$ cat src/rtl/maze_mem_arbiter.sv
// maze_mem_arbiter
//
// Arbitrates the single-port maze memory (one bit per maze cell) between the
// host loader and the solver controller, and contains a clear engine that
// zeroes every cell. This is the only driver of the memory pins.
//
// Ports:
//   clk, rst                  system clock, synchronous active-low reset
//   hReq/hWr/hAddr/hDin       host request (level, held until hAck)
//   hAck/hDout                host completion pulse and read data
//   sReq/sWr/sAddr/sDin       solver request, same protocol as host
//   sAck/sDout                solver completion pulse and read data
//   clr                       one-cycle pulse requesting a full clear
//   clrBusy/clrDone           clear pending-or-running / last-cell pulse
//   memLoc/memRd/memWr/memDin memory address, strobes, write data
//   memDout                   memory read data, valid the cycle after memRd
//
// One access takes three cycles: IDLE (grant + latch), ACCESS (strobe),
// RESP (ack + read data). On contention a round-robin pointer alternates.

module maze_mem_arbiter #(
  parameter int unsigned ADDR_W = 8
) (
  input  logic              clk,
  input  logic              rst,

  input  logic              hReq,
  input  logic              hWr,
  input  logic [ADDR_W-1:0] hAddr,
  input  logic              hDin,
  output logic              hAck,
  output logic              hDout,

  input  logic              sReq,
  input  logic              sWr,
  input  logic [ADDR_W-1:0] sAddr,
  input  logic              sDin,
  output logic              sAck,
  output logic              sDout,

  input  logic              clr,
  output logic              clrBusy,
  output logic              clrDone,

  output logic [ADDR_W-1:0] memLoc,
  output logic              memRd,
  output logic              memWr,
  output logic              memDin,
  input  logic              memDout
);

  typedef enum logic [1:0] {
    StIdle,
    StAccess,
    StResp,
    StClear
  } state_e;

  localparam logic [ADDR_W-1:0] CntLast = '1;

  state_e            state_q, state_d;
  logic              rr_q, rr_d;      // 0: host wins next contention, 1: solver
  logic              gnt_q, gnt_d;    // requester owning the current access
  logic [ADDR_W-1:0] addr_q, addr_d;
  logic              wr_q, wr_d;
  logic              din_q, din_d;
  logic [ADDR_W-1:0] cnt_q, cnt_d;
  logic              pend_q, pend_d;
  logic              hdout_q, hdout_d;
  logic              sdout_q, sdout_d;
  logic              pick_s;

  always_ff @(posedge clk) begin
    if (!rst) begin
      state_q <= StIdle;
      rr_q    <= 1'b0;
      gnt_q   <= 1'b0;
      addr_q  <= '0;
      wr_q    <= 1'b0;
      din_q   <= 1'b0;
      cnt_q   <= '0;
      pend_q  <= 1'b0;
      hdout_q <= 1'b0;
      sdout_q <= 1'b0;
    end else begin
      state_q <= state_d;
      rr_q    <= rr_d;
      gnt_q   <= gnt_d;
      addr_q  <= addr_d;
      wr_q    <= wr_d;
      din_q   <= din_d;
      cnt_q   <= cnt_d;
      pend_q  <= pend_d;
      hdout_q <= hdout_d;
      sdout_q <= sdout_d;
    end
  end

  always_comb begin
    state_d = state_q;
    rr_d    = rr_q;
    gnt_d   = gnt_q;
    addr_d  = addr_q;
    wr_d    = wr_q;
    din_d   = din_q;
    cnt_d   = cnt_q;
    pend_d  = pend_q;
    hdout_d = hdout_q;
    sdout_d = sdout_q;
    pick_s  = 1'b0;

    hAck    = 1'b0;
    sAck    = 1'b0;
    hDout   = hdout_q;
    sDout   = sdout_q;
    clrDone = 1'b0;
    memLoc  = '0;
    memRd   = 1'b0;
    memWr   = 1'b0;
    memDin  = 1'b0;

    unique case (state_q)
      StIdle: begin
        if (clr || pend_q) begin
          state_d = StClear;
          cnt_d   = '0;
          pend_d  = 1'b0;
        end else if (hReq || sReq) begin
          if (hReq && sReq) begin
            pick_s = rr_q;
            rr_d   = ~rr_q;
          end else begin
            pick_s = sReq;
          end
          gnt_d   = pick_s;
          addr_d  = pick_s ? sAddr : hAddr;
          wr_d    = pick_s ? sWr   : hWr;
          din_d   = pick_s ? sDin  : hDin;
          state_d = StAccess;
        end
      end

      StAccess: begin
        memLoc  = addr_q;
        memRd   = ~wr_q;
        memWr   = wr_q;
        memDin  = wr_q & din_q;
        if (clr) pend_d = 1'b1;
        state_d = StResp;
      end

      StResp: begin
        if (clr) pend_d = 1'b1;
        // Read data is passed straight through this cycle and held afterwards.
        if (gnt_q) begin
          sAck = 1'b1;
          if (!wr_q) begin
            sDout   = memDout;
            sdout_d = memDout;
          end
        end else begin
          hAck = 1'b1;
          if (!wr_q) begin
            hDout   = memDout;
            hdout_d = memDout;
          end
        end
        state_d = StIdle;
      end

      StClear: begin
        // clr is deliberately ignored here; a clear is already in progress.
        memWr  = 1'b1;
        memLoc = cnt_q;
        cnt_d  = cnt_q + 1'b1;
        if (cnt_q == CntLast) begin
          clrDone = 1'b1;
          state_d = StIdle;
        end
      end

      default: state_d = StIdle;
    endcase
  end

  assign clrBusy = pend_q | (state_q == StClear);

  rd_wr_exclusive_a: assert property (@(posedge clk) disable iff (!rst) !(memRd && memWr));

endmodule
$ cat config.mk
export PLATFORM = asap7
export DESIGN_NAME = maze_mem_arbiter
export DESIGN_NICKNAME = d
export VERILOG_FILES = /design/src/rtl/maze_mem_arbiter.sv
export SDC_FILE = /design/constraint.sdc
export NUM_CORES = 1
export LEC_CHECK = 0
export ABC_CLOCK_PERIOD_IN_PS = 335
export BUFFER_PORTS_ARGS = -buffer_cell BUFx2_ASAP7_75t_R
export CAP_MARGIN = 0
export CORE_UTILIZATION = 50
export CORNER = WC
export DETAILED_ROUTE_END_ITERATION = 8
export HOLD_SLACK_MARGIN = 10.0
export PLACE_DENSITY = 0.78
export SYNTH_ARGS = -nofsm -noshare
export SYNTH_HDL_FRONTEND = slang
export SYNTH_SLANG_ARGS = --single-unit
$ cat constraint.sdc
# times in ps, capacitances in fF
create_clock -name clk -period 335 [get_ports clk]
set_input_delay 33.5 -clock clk [delete_from_list [all_inputs] [get_ports clk]]
set_output_delay 33.5 -clock clk [all_outputs]
set_load 10 [all_outputs]
==> impl_metrics.toml, run 1 <==
[cells_and_area]
layout-drive-gt1-share_pct = 56.1
antennaDiodeCount = 0
fin_area_sq_um = 31.8
final_core_util_pct = 67.0
syn2layout_area_growth_pct = 26.1
fillCellCount = 265
final_nets = 291

[floorplan]
start_util_pct = 53.2
std_cell_rows = 25
fp.dieH_microns = 9.10
io_pins = 43
die_w_microns = 9.10
dieArea_sq_um = 82.8
core_sq_um = 47.4

[job]
maxCapViolCount = 0

[timing]
max_slew_margin_pct = 61.4
min_period_ps = 417
slew_violations = 0
fmax_ghz = 2.40
hold_viol_final = 0
setup_violations = 38
rsz0062_at_grt = "yes"
fin_crit_sh_pct = 124
fin_ws_ps = -81.6
tightest_slew_ps = 124
finClkSkew_ps = 8.91

[placement]
post-dp-hpwl_microns = 385
port_buffers = 42
placed_cell_area_sq_um = 28.2
place_congestion = 0.510

[routing]
detailedRoute.firstIterationViolations = 67
wl_per_cell_microns = 1.68
drt-total-wl_microns = 529
ant_nets = 0
routed_via_density = 6.49
drtPass1Iterations = 3
drc = 0
dr_total_vias = 2038

[clock_tree]
clock-sinks = 25
clockRootBuffer = "BUFx2"
clkTransAtPathRegs_ps = 72
cts.path.max_buffers = 2
cts_tree = "built"
clk_latency_ps = 78
cts_made_buffers = 3
htreeDepth = 1

[synth]
syn_inst = 217
yosys_warnings = 1
seq_area_frac_synth_pct = 28.9
avgSynthCellArea_sq_um = 0.116
ys_seq_elements = 25
synth_cell_type_count = 23
synth_nets = 243
syn_area_sq_um = 25.2

[worst_setup_path]
crit_path_end_kind = "output pin"
criticalPathCategory = "flop to output pin"
cp_data_arrival_time_ps = 383
path_max_fanout = 7
crit_required_ps = 302
cp-start-kind = "flop"

[pwr]
peakVddDrop_mv = 1.84
leakagePower_nw = 484
p_per_area_mw_per_mm2 = 7280

[grt]
grt_max_degree = 17
grt_pass1_vias = 2027
grt_pass1_wl_microns = 851
grt_use_total_pct = 8.36
overflow = 0

[run_status]
status = "finished with violations"
violations = "setup timing"

[hold_path]
hold_class = "input pin to flop"
## cell families (layout without fill, tap and decap cells)
kind of cell,Yosys count,after routing,share of synthesized area (%)
xor gates and xnor gates,1,1,0.637
DFF,25,25,28.9
and+or+nand+nor,70,70,25.7
buffers and inverters,60,107,19.7
AOI/OAI and AO/OA,61,61,25.0
## what timing repair did
| item | 4_1_cts | 5_1_grt |
|---|---|---|
| endpoints found under the hold margin | 1 | 0 |
| resized for setup | 57 | 18 |
| setup buffers | 5 | 2 |
| pin swaps | 9 | 6 |
| hold buffers | 1 | 0 |
| endpoints found under the setup margin | 36 | 39 |
| cloned | 3 | 0 |
## synth_stat cells
library cell  number  share of area [%]
AND3x1             9                3.1
NAND2x2            1               0.58
NOR2x1             6                2.1
OR4x2              2               0.93
DFFHQNx1          25                 29
OA211x2           24                 11
BUFx2             24                6.9
OR3x1              9                3.1
OAI21x1            1               0.46
OR2x2              2               0.69
OA21x2            14                5.7
AND5x1             2               0.93
OR5x1              1               0.46
AND2x2             7                2.4
AO32x1             1               0.46
AND4x1             6                2.4
XOR2x2             1               0.64
NAND2x1           21                7.3
OR4x1              4                1.6
INVx1             21                3.6
BUFx6f            14                8.1
AO21x1            21                7.3
BUFx12f            1                1.0
## stage by stage
stage / hold slack, ps / TNS [ps] / total power [W] / std cells / setup slack [ps]
2_1_floorplan: 68.2 / -226 / 0.000169 / 217 / -22.3
3_3_place_gp: 96.5 / -4.66 / 0.000173 / 300 / -2.70
3_5_place_dp: 97.7 / -14.9 / 0.000174 / 300 / -5.26
4_1_cts: 12.4 / -1919 / 0.000223 / 313 / -80.3
5_1_grt: 11.3 / -2526 / 0.000237 / 314 / -92.6
6_report: 12.8 / -2117 / 0.000231 / 314 / -81.6
## state kept, by name, indices dropped and copies added (netlist names)
register / cells
pend_q: 1
din_q: 1
rr_q: 1
addr_q: 8
cnt_q: 8
sdout_q: 1
wr_q: 1
hdout_q: 1
state_q: 2
gnt_q: 1
## critical path: stages (launching register included)
cell      delay, ps
DFFHQNx1        101
BUFx6f           42
BUFx12f          31
OR4x1            51
AO21x2           42
BUFx6f           36
## metal layers
metal | routed length, microns | part of all wire (%) | global-route usage (%)
M2 | 205 | 39 | 17.5
M3 | 245 | 46 | 16.6
M4 | 49 | 9.3 | 2.62
M5 | 29 | 5.5 | 3.97
M6 | 0 | 0 | 0
M7 | 0 | 0 | 0
## layout make-up
cell class	count	area [sq um]	share of cell area, %
well taps	50	1.46	4.59
clock buffers	4	0.423	1.33
repair buffers	82	8.33	26.2
flip-flops and latches	25	7.29	22.9
inverters	21	0.991	3.12
multi-input cells	132	13.3	41.8
## report_power, final
group	leakage (nW)	switching, W	internal, W
Clock	7.07	0.0000220	0.0000171
Sequential	66.1	0.00000534	0.0000786
Combinational	411	0.0000537	0.0000539
## worst paths after layout
kind	from	end	slack (ps)	cells after the start
worst min-delay path	clr	pend_q	13	3
worst max-delay path	state_q[1]	sDout	-82	5
worst min register to register	din_q	din_q	123	2
worst max register to register	state_q[1]	addr_q[3]	-73	8
## cell usage in the layout, fill, tap and decap left out, types with 4 or more instances in the layout
master	synthesis	routed
AND4x1	6	6
OR4x1	4	4
NAND2x2	1	4
OA211x2	24	24
OA21x2	14	14
INVx1	21	18
OR3x1	9	9
NAND2x1	21	18
AO21x1	21	18
AND3x1	9	7
BUFx2	24	55
DFFHQNx1	25	25
NOR2x1	6	6
AND2x2	7	7
BUFx6f	14	23
Note: power is estimated with default switching activity, not from simulation.
==> inputs of run 2 (changes only) <==
==> config.mk (replaced) <==
export PLATFORM = asap7
export DESIGN_NAME = maze_mem_arbiter
export DESIGN_NICKNAME = d
export VERILOG_FILES = /design/src/rtl/maze_mem_arbiter.sv
export SDC_FILE = /design/constraint.sdc
export NUM_CORES = 1
export LEC_CHECK = 0
export BUFFER_PORTS_ARGS = -buffer_cell BUFx2_ASAP7_75t_R
export CAP_MARGIN = 0
export CORE_UTILIZATION = 51
export CORNER = WC
export CTS_BUF_LIST = BUFx8_ASAP7_75t_R
export DETAILED_ROUTE_END_ITERATION = 8
export HOLD_SLACK_MARGIN = 10.0
export PLACE_DENSITY = 0.79
export SYNTH_ARGS = -nofsm -noshare
export SYNTH_HDL_FRONTEND = slang
export SYNTH_SLANG_ARGS = --single-unit
==> impl_metrics.toml, run 2 (same netlist as run 1, synthesis figures left out) <==
[run_status]
status = "finished with violations"
violations = "setup timing"

[cells_and_area]
layout_common_cells = "BUFx2 (51), BUFx6f (29), DFFHQNx1 (25)"
antennaDiodeCount = 0
layout_commonest_cell = "BUFx2"
final_nets = 299
stdcell_count = 322
syn2layout_area_growth_pct = 32.4
layout-drive-gt1-share_pct = 57.4
reg_top3 = "addr_q: 8 flops, cnt_q: 8 flops, state_q: 2 flops"

[timing]
fmax_ghz = 2.53
max_slew_margin_pct = 62.2
fin_ws_ps = -60.5
rsz0062_at_grt = "yes"
setup_violations = 37
tightest_slew_ps = 121
totalNegativeSetupSlack_ps = -1437
min_period_ps = 395
fin_crit_sh_pct = 118
hold_viol_final = 0
slew_violations = 0
finClkSkew_ps = 2.50

[worst_setup_path]
criticalPathCategory = "flop to output pin"
crit_path_end_kind = "output pin"
cp_data_arrival_time_ps = 362
cp-start-kind = "flop"
reg2regPathDepth = 7
path_max_fanout = 2
crit_required_ps = 302

[floorplan]
start_util_pct = 53.6
die_w_microns = 9.03
fp.dieH_microns = 9.03
core_sq_um = 47.0
io_pins = 43
dieArea_sq_um = 81.5
std_cell_rows = 25

[grt]
m4_usage_pct = 2.97
grt_util_m3_pct = 15.7
grt_use_total_pct = 7.99
grt_pass1_vias = 1943
grt_use_m2_pct = 17.2
busiest_layer = "M2"
grt_pass1_wl_microns = 819
overflow = 0
grt_max_degree = 23

[placement]
port_buffers = 42
place_congestion = 0.501
dp.cells = 301
post-dp-hpwl_microns = 362

[routing]
wl_per_cell_microns = 1.64
detailedRoute.firstIterationViolations = 37
drtPass1Iterations = 2
ant_nets = 0
drt-total-wl_microns = 529
routed_via_density = 6.37
dr_total_vias = 2052
drc = 0

[hold_path]
holdPathStages = 2
hold_class = "input pin to flop"

[clock_tree]
cts.path.max_buffers = 2
clk_latency_ps = 65
htreeDepth = 1
cts_made_buffers = 3
clockRootBuffer = "BUFx8"
clock-sinks = 25
clkTransAtPathRegs_ps = 26
hold_buffers = 0
cts_tree = "built"

[pwr]
peakVddDrop_mv = 2.30
leakagePower_nw = 517
p_per_area_mw_per_mm2 = 7420

[job]
maxCapViolCount = 0
==> run 2: cell count changes in the layout (fill, tap and decap cells not counted), sizes merged <==
| cell | change |
|---|---|
| INV | +1 |
| BUF | +7 |
==> run 2: cell type report <==
class                           count  area [sq um]
Tap cell                           50          1.46
Clock buffer                        3         0.525
Multi-Input combinational cell    132          13.7
Fill cell                         253          13.7
Timing Repair Buffer               90          9.35
Clock inverter                      1        0.0437
Sequential cell                    25          7.29
Inverter                           21         0.991
==> run 2: report_power, final <==
part           internal (W)  switching [W]
Combinational     0.0000604      0.0000556
Clock             0.0000244      0.0000221
Sequential        0.0000791     0.00000557
==> run 2: critical path, stage by stage, from the launching register on <==
cell and delay, ps:
DFFHQNx1 81, OR4x2 78, OR2x2 41, OR3x1 49, INVx2 14, BUFx6f 33
==> run 2: path summary, 6_finish.rpt <==
kind | from | endpoint | slack (ps)
min reg2reg | din_q | din_q | 126
max | cnt_q[0] | clrDone | -60
min | rst | pend_q | 32
max reg2reg | state_q[1] | addr_q[1] | -52
==> run 2: what timing repair did <==
item | 4_1_cts | 5_1_grt
setup buffers | 12 | 7
setup endpoints to repair | 27 | 37
pin swaps | 10 | 13
cloned | 0 | 0
gates resized for setup | 70 | 31
==> run 2: layer usage <==
| metal | wire length, microns | part of all wire (%) |
|---|---|---|
| M7 | 0 | 0 |
| M6 | 0 | 0 |
| M5 | 26 | 4.9 |
| M4 | 59 | 11 |
| M3 | 255 | 48 |
| M2 | 187 | 35 |
==> run 2: through the flow <==
step	setup WS [ps]	hold WS, ps	total power, W	util, %	area, sq um
4_1_cts	-60.6	31.2	0.000236	67.2	31.6
3_3_place_gp	-15.6	104	0.000172	59.7	28.1
5_1_grt	-69.9	33.9	0.000254	70.9	33.4
2_1_floorplan	-22.3	68.2	0.000169	-	25.4
3_5_place_dp	-17.7	104	0.000173	59.7	28.1
6_report	-60.5	32.0	0.000248	70.9	33.4
==> inputs of run 3 (changes only) <==
--- a/config.mk
+++ b/config.mk
@@ -13,6 +13,7 @@
 export DETAILED_ROUTE_END_ITERATION = 8
 export HOLD_SLACK_MARGIN = 10.0
 export PLACE_DENSITY = 0.79
+export SETUP_SLACK_MARGIN = 20.0
 export SYNTH_ARGS = -nofsm -noshare
 export SYNTH_HDL_FRONTEND = slang
 export SYNTH_SLANG_ARGS = --single-unit
==> impl_metrics.toml, run 3 (same netlist as run 1, synthesis figures left out) <==
[timing]
finClkSkew_ps = 2.20
min_period_ps = 396
fmax_ghz = 2.53
fin_crit_sh_pct = 118
rsz0062_at_grt = "yes"
tightest_slew_ps = 118
max_slew_margin_pct = 63.0
slew_violations = 0
hold_viol_final = 0
hold-worst-slack_ps = 32.3
fin_ws_ps = -60.8
setup_violations = 37
totalNegativeSetupSlack_ps = -1107

[placement]
dp.cells = 303
pre_cts_slack_ps = -21.1
port_buffers = 42
post-dp-hpwl_microns = 362
place_congestion = 0.506

[clock_tree]
clock-sinks = 25
cts.path.max_buffers = 2
clkTransAtPathRegs_ps = 25
clockRootBuffer = "BUFx8"
cts_tree = "built"
htreeDepth = 1
clk_latency_ps = 65
cts_made_buffers = 3

[worst_setup_path]
cp_slowest_cell = "DFFHQNx1"
path_max_fanout = 5
cp_cell_sequence = "BUFx3, OR2x6, OR3x1, INVx2, BUFx6f"
cp_num_buf_inv = 3
crit_path_end_kind = "output pin"
cp-start-kind = "flop"
reg2regPathDepth = 6
criticalPathCategory = "flop to output pin"
cp_top_family = "flip-flops"
cpPeakStageDelay_ps = 109
cp_data_arrival_time_ps = 362
crit_cells = 5
crit_required_ps = 302

[pwr]
peakVddDrop_mv = 2.41
p_per_area_mw_per_mm2 = 7480
leakagePower_nw = 495

[routing]
wl_m2_microns = 177
routed-wl-m3_microns = 258
drc = 0
routed_via_density = 6.39
dr_total_vias = 2052
wl_per_cell_microns = 1.62
drtPass1Iterations = 3
drt-total-wl_microns = 520
ant_nets = 0
m4WireLength_microns = 61
detailedRoute.firstIterationViolations = 22

[floorplan]
dieArea_sq_um = 81.5
fp.dieH_microns = 9.03
std_cell_rows = 25
die_w_microns = 9.03
core_sq_um = 47.0
start_util_pct = 53.6
io_pins = 43

[cells_and_area]
layout_commonest_cell = "BUFx2"
layout-drive-gt1-share_pct = 56.5
final_core_util_pct = 69.2
final_nets = 298
fillCellCount = 250
layout_common_cells = "BUFx2 (47), BUFx6f (26), DFFHQNx1 (25)"
syn2layout_area_growth_pct = 29.2
antennaDiodeCount = 0
stdcell_count = 321
reg_top3 = "addr_q: 8 flops, cnt_q: 8 flops, state_q: 2 flops"

[grt]
grt_pass1_vias = 2008
grt_max_degree = 20
grt_use_total_pct = 8.39
grt_pass1_wl_microns = 858
overflow = 0

[hold_path]
hold_class = "input pin to flop"
holdPathStages = 2

[run_status]
status = "finished with violations"
violations = "setup timing"

[job]
maxCapViolCount = 0
==> run 3: final cells by class <==
| class | count | area [sq um] | area share (%) |
|---|---|---|---|
| repair buffers | 88 | 8.73 | 26.8 |
| inverters | 21 | 0.948 | 2.91 |
| well taps | 50 | 1.46 | 4.48 |
| clock buffers | 3 | 0.525 | 1.61 |
| flip-flops and latches | 25 | 7.29 | 22.4 |
| multi-input cells | 133 | 13.6 | 41.6 |
| clock inverters | 1 | 0.0437 | 0.134 |
==> run 3: power by group <==
| part | switching (W) | internal [W] |
|---|---|---|
| Combinational | 0.0000551 | 0.0000578 |
| Sequential | 0.00000553 | 0.0000791 |
| Clock | 0.0000212 | 0.0000244 |
==> run 3: worst paths after layout <==
check | slack, ps | startpoint | endpoint
worst max-delay path | -61 | state_q[1] | clrDone
worst min-delay path | 32 | rst | state_q[1]
worst max register to register | -37 | state_q[1] | addr_q[4]
worst min register to register | 129 | addr_q[4] | addr_q[4]
==> run 3: layer usage <==
layer | vias to the layer above | track usage, % | share of wire [%]
M1 | 837 | - | -
M2 | 1055 | 18.4 | 34
M3 | 135 | 16.5 | 50
M4 | 25 | 3.07 | 12
M5 | 0 | 2.84 | 4.2
M6 | 0 | 0 | 0
M7 | - | 0 | 0
==> run 3: timing repair <==
action,CTS,global route
resized for setup,72,20
endpoints found under the hold margin,0,0
hold buffers,0,0
setup buffers,10,4
endpoints found under the setup margin,39,40
pin swaps,17,18
cloned,3,0
==> run 3: worst reg2reg max path: cells and delay by family, from the launching register on <==
family	cells	stage delay (ps)
AO/OA/AOI/OAI	1	41
buffers and inverters	2	88
flip-flops	1	109
AND/OR/NAND/NOR	3	117
==> run 3: stage by stage <==
| stage | total power (W) | cell area, sq um |
|---|---|---|
| 2_1_floorplan | 0.000171 | 25.6 |
| 3_3_place_gp | 0.000173 | 28.4 |
| 3_5_place_dp | 0.000174 | 28.4 |
| 4_1_cts | 0.000239 | 32.0 |
| 5_1_grt | 0.000251 | 32.6 |
| 6_report | 0.000244 | 32.6 |
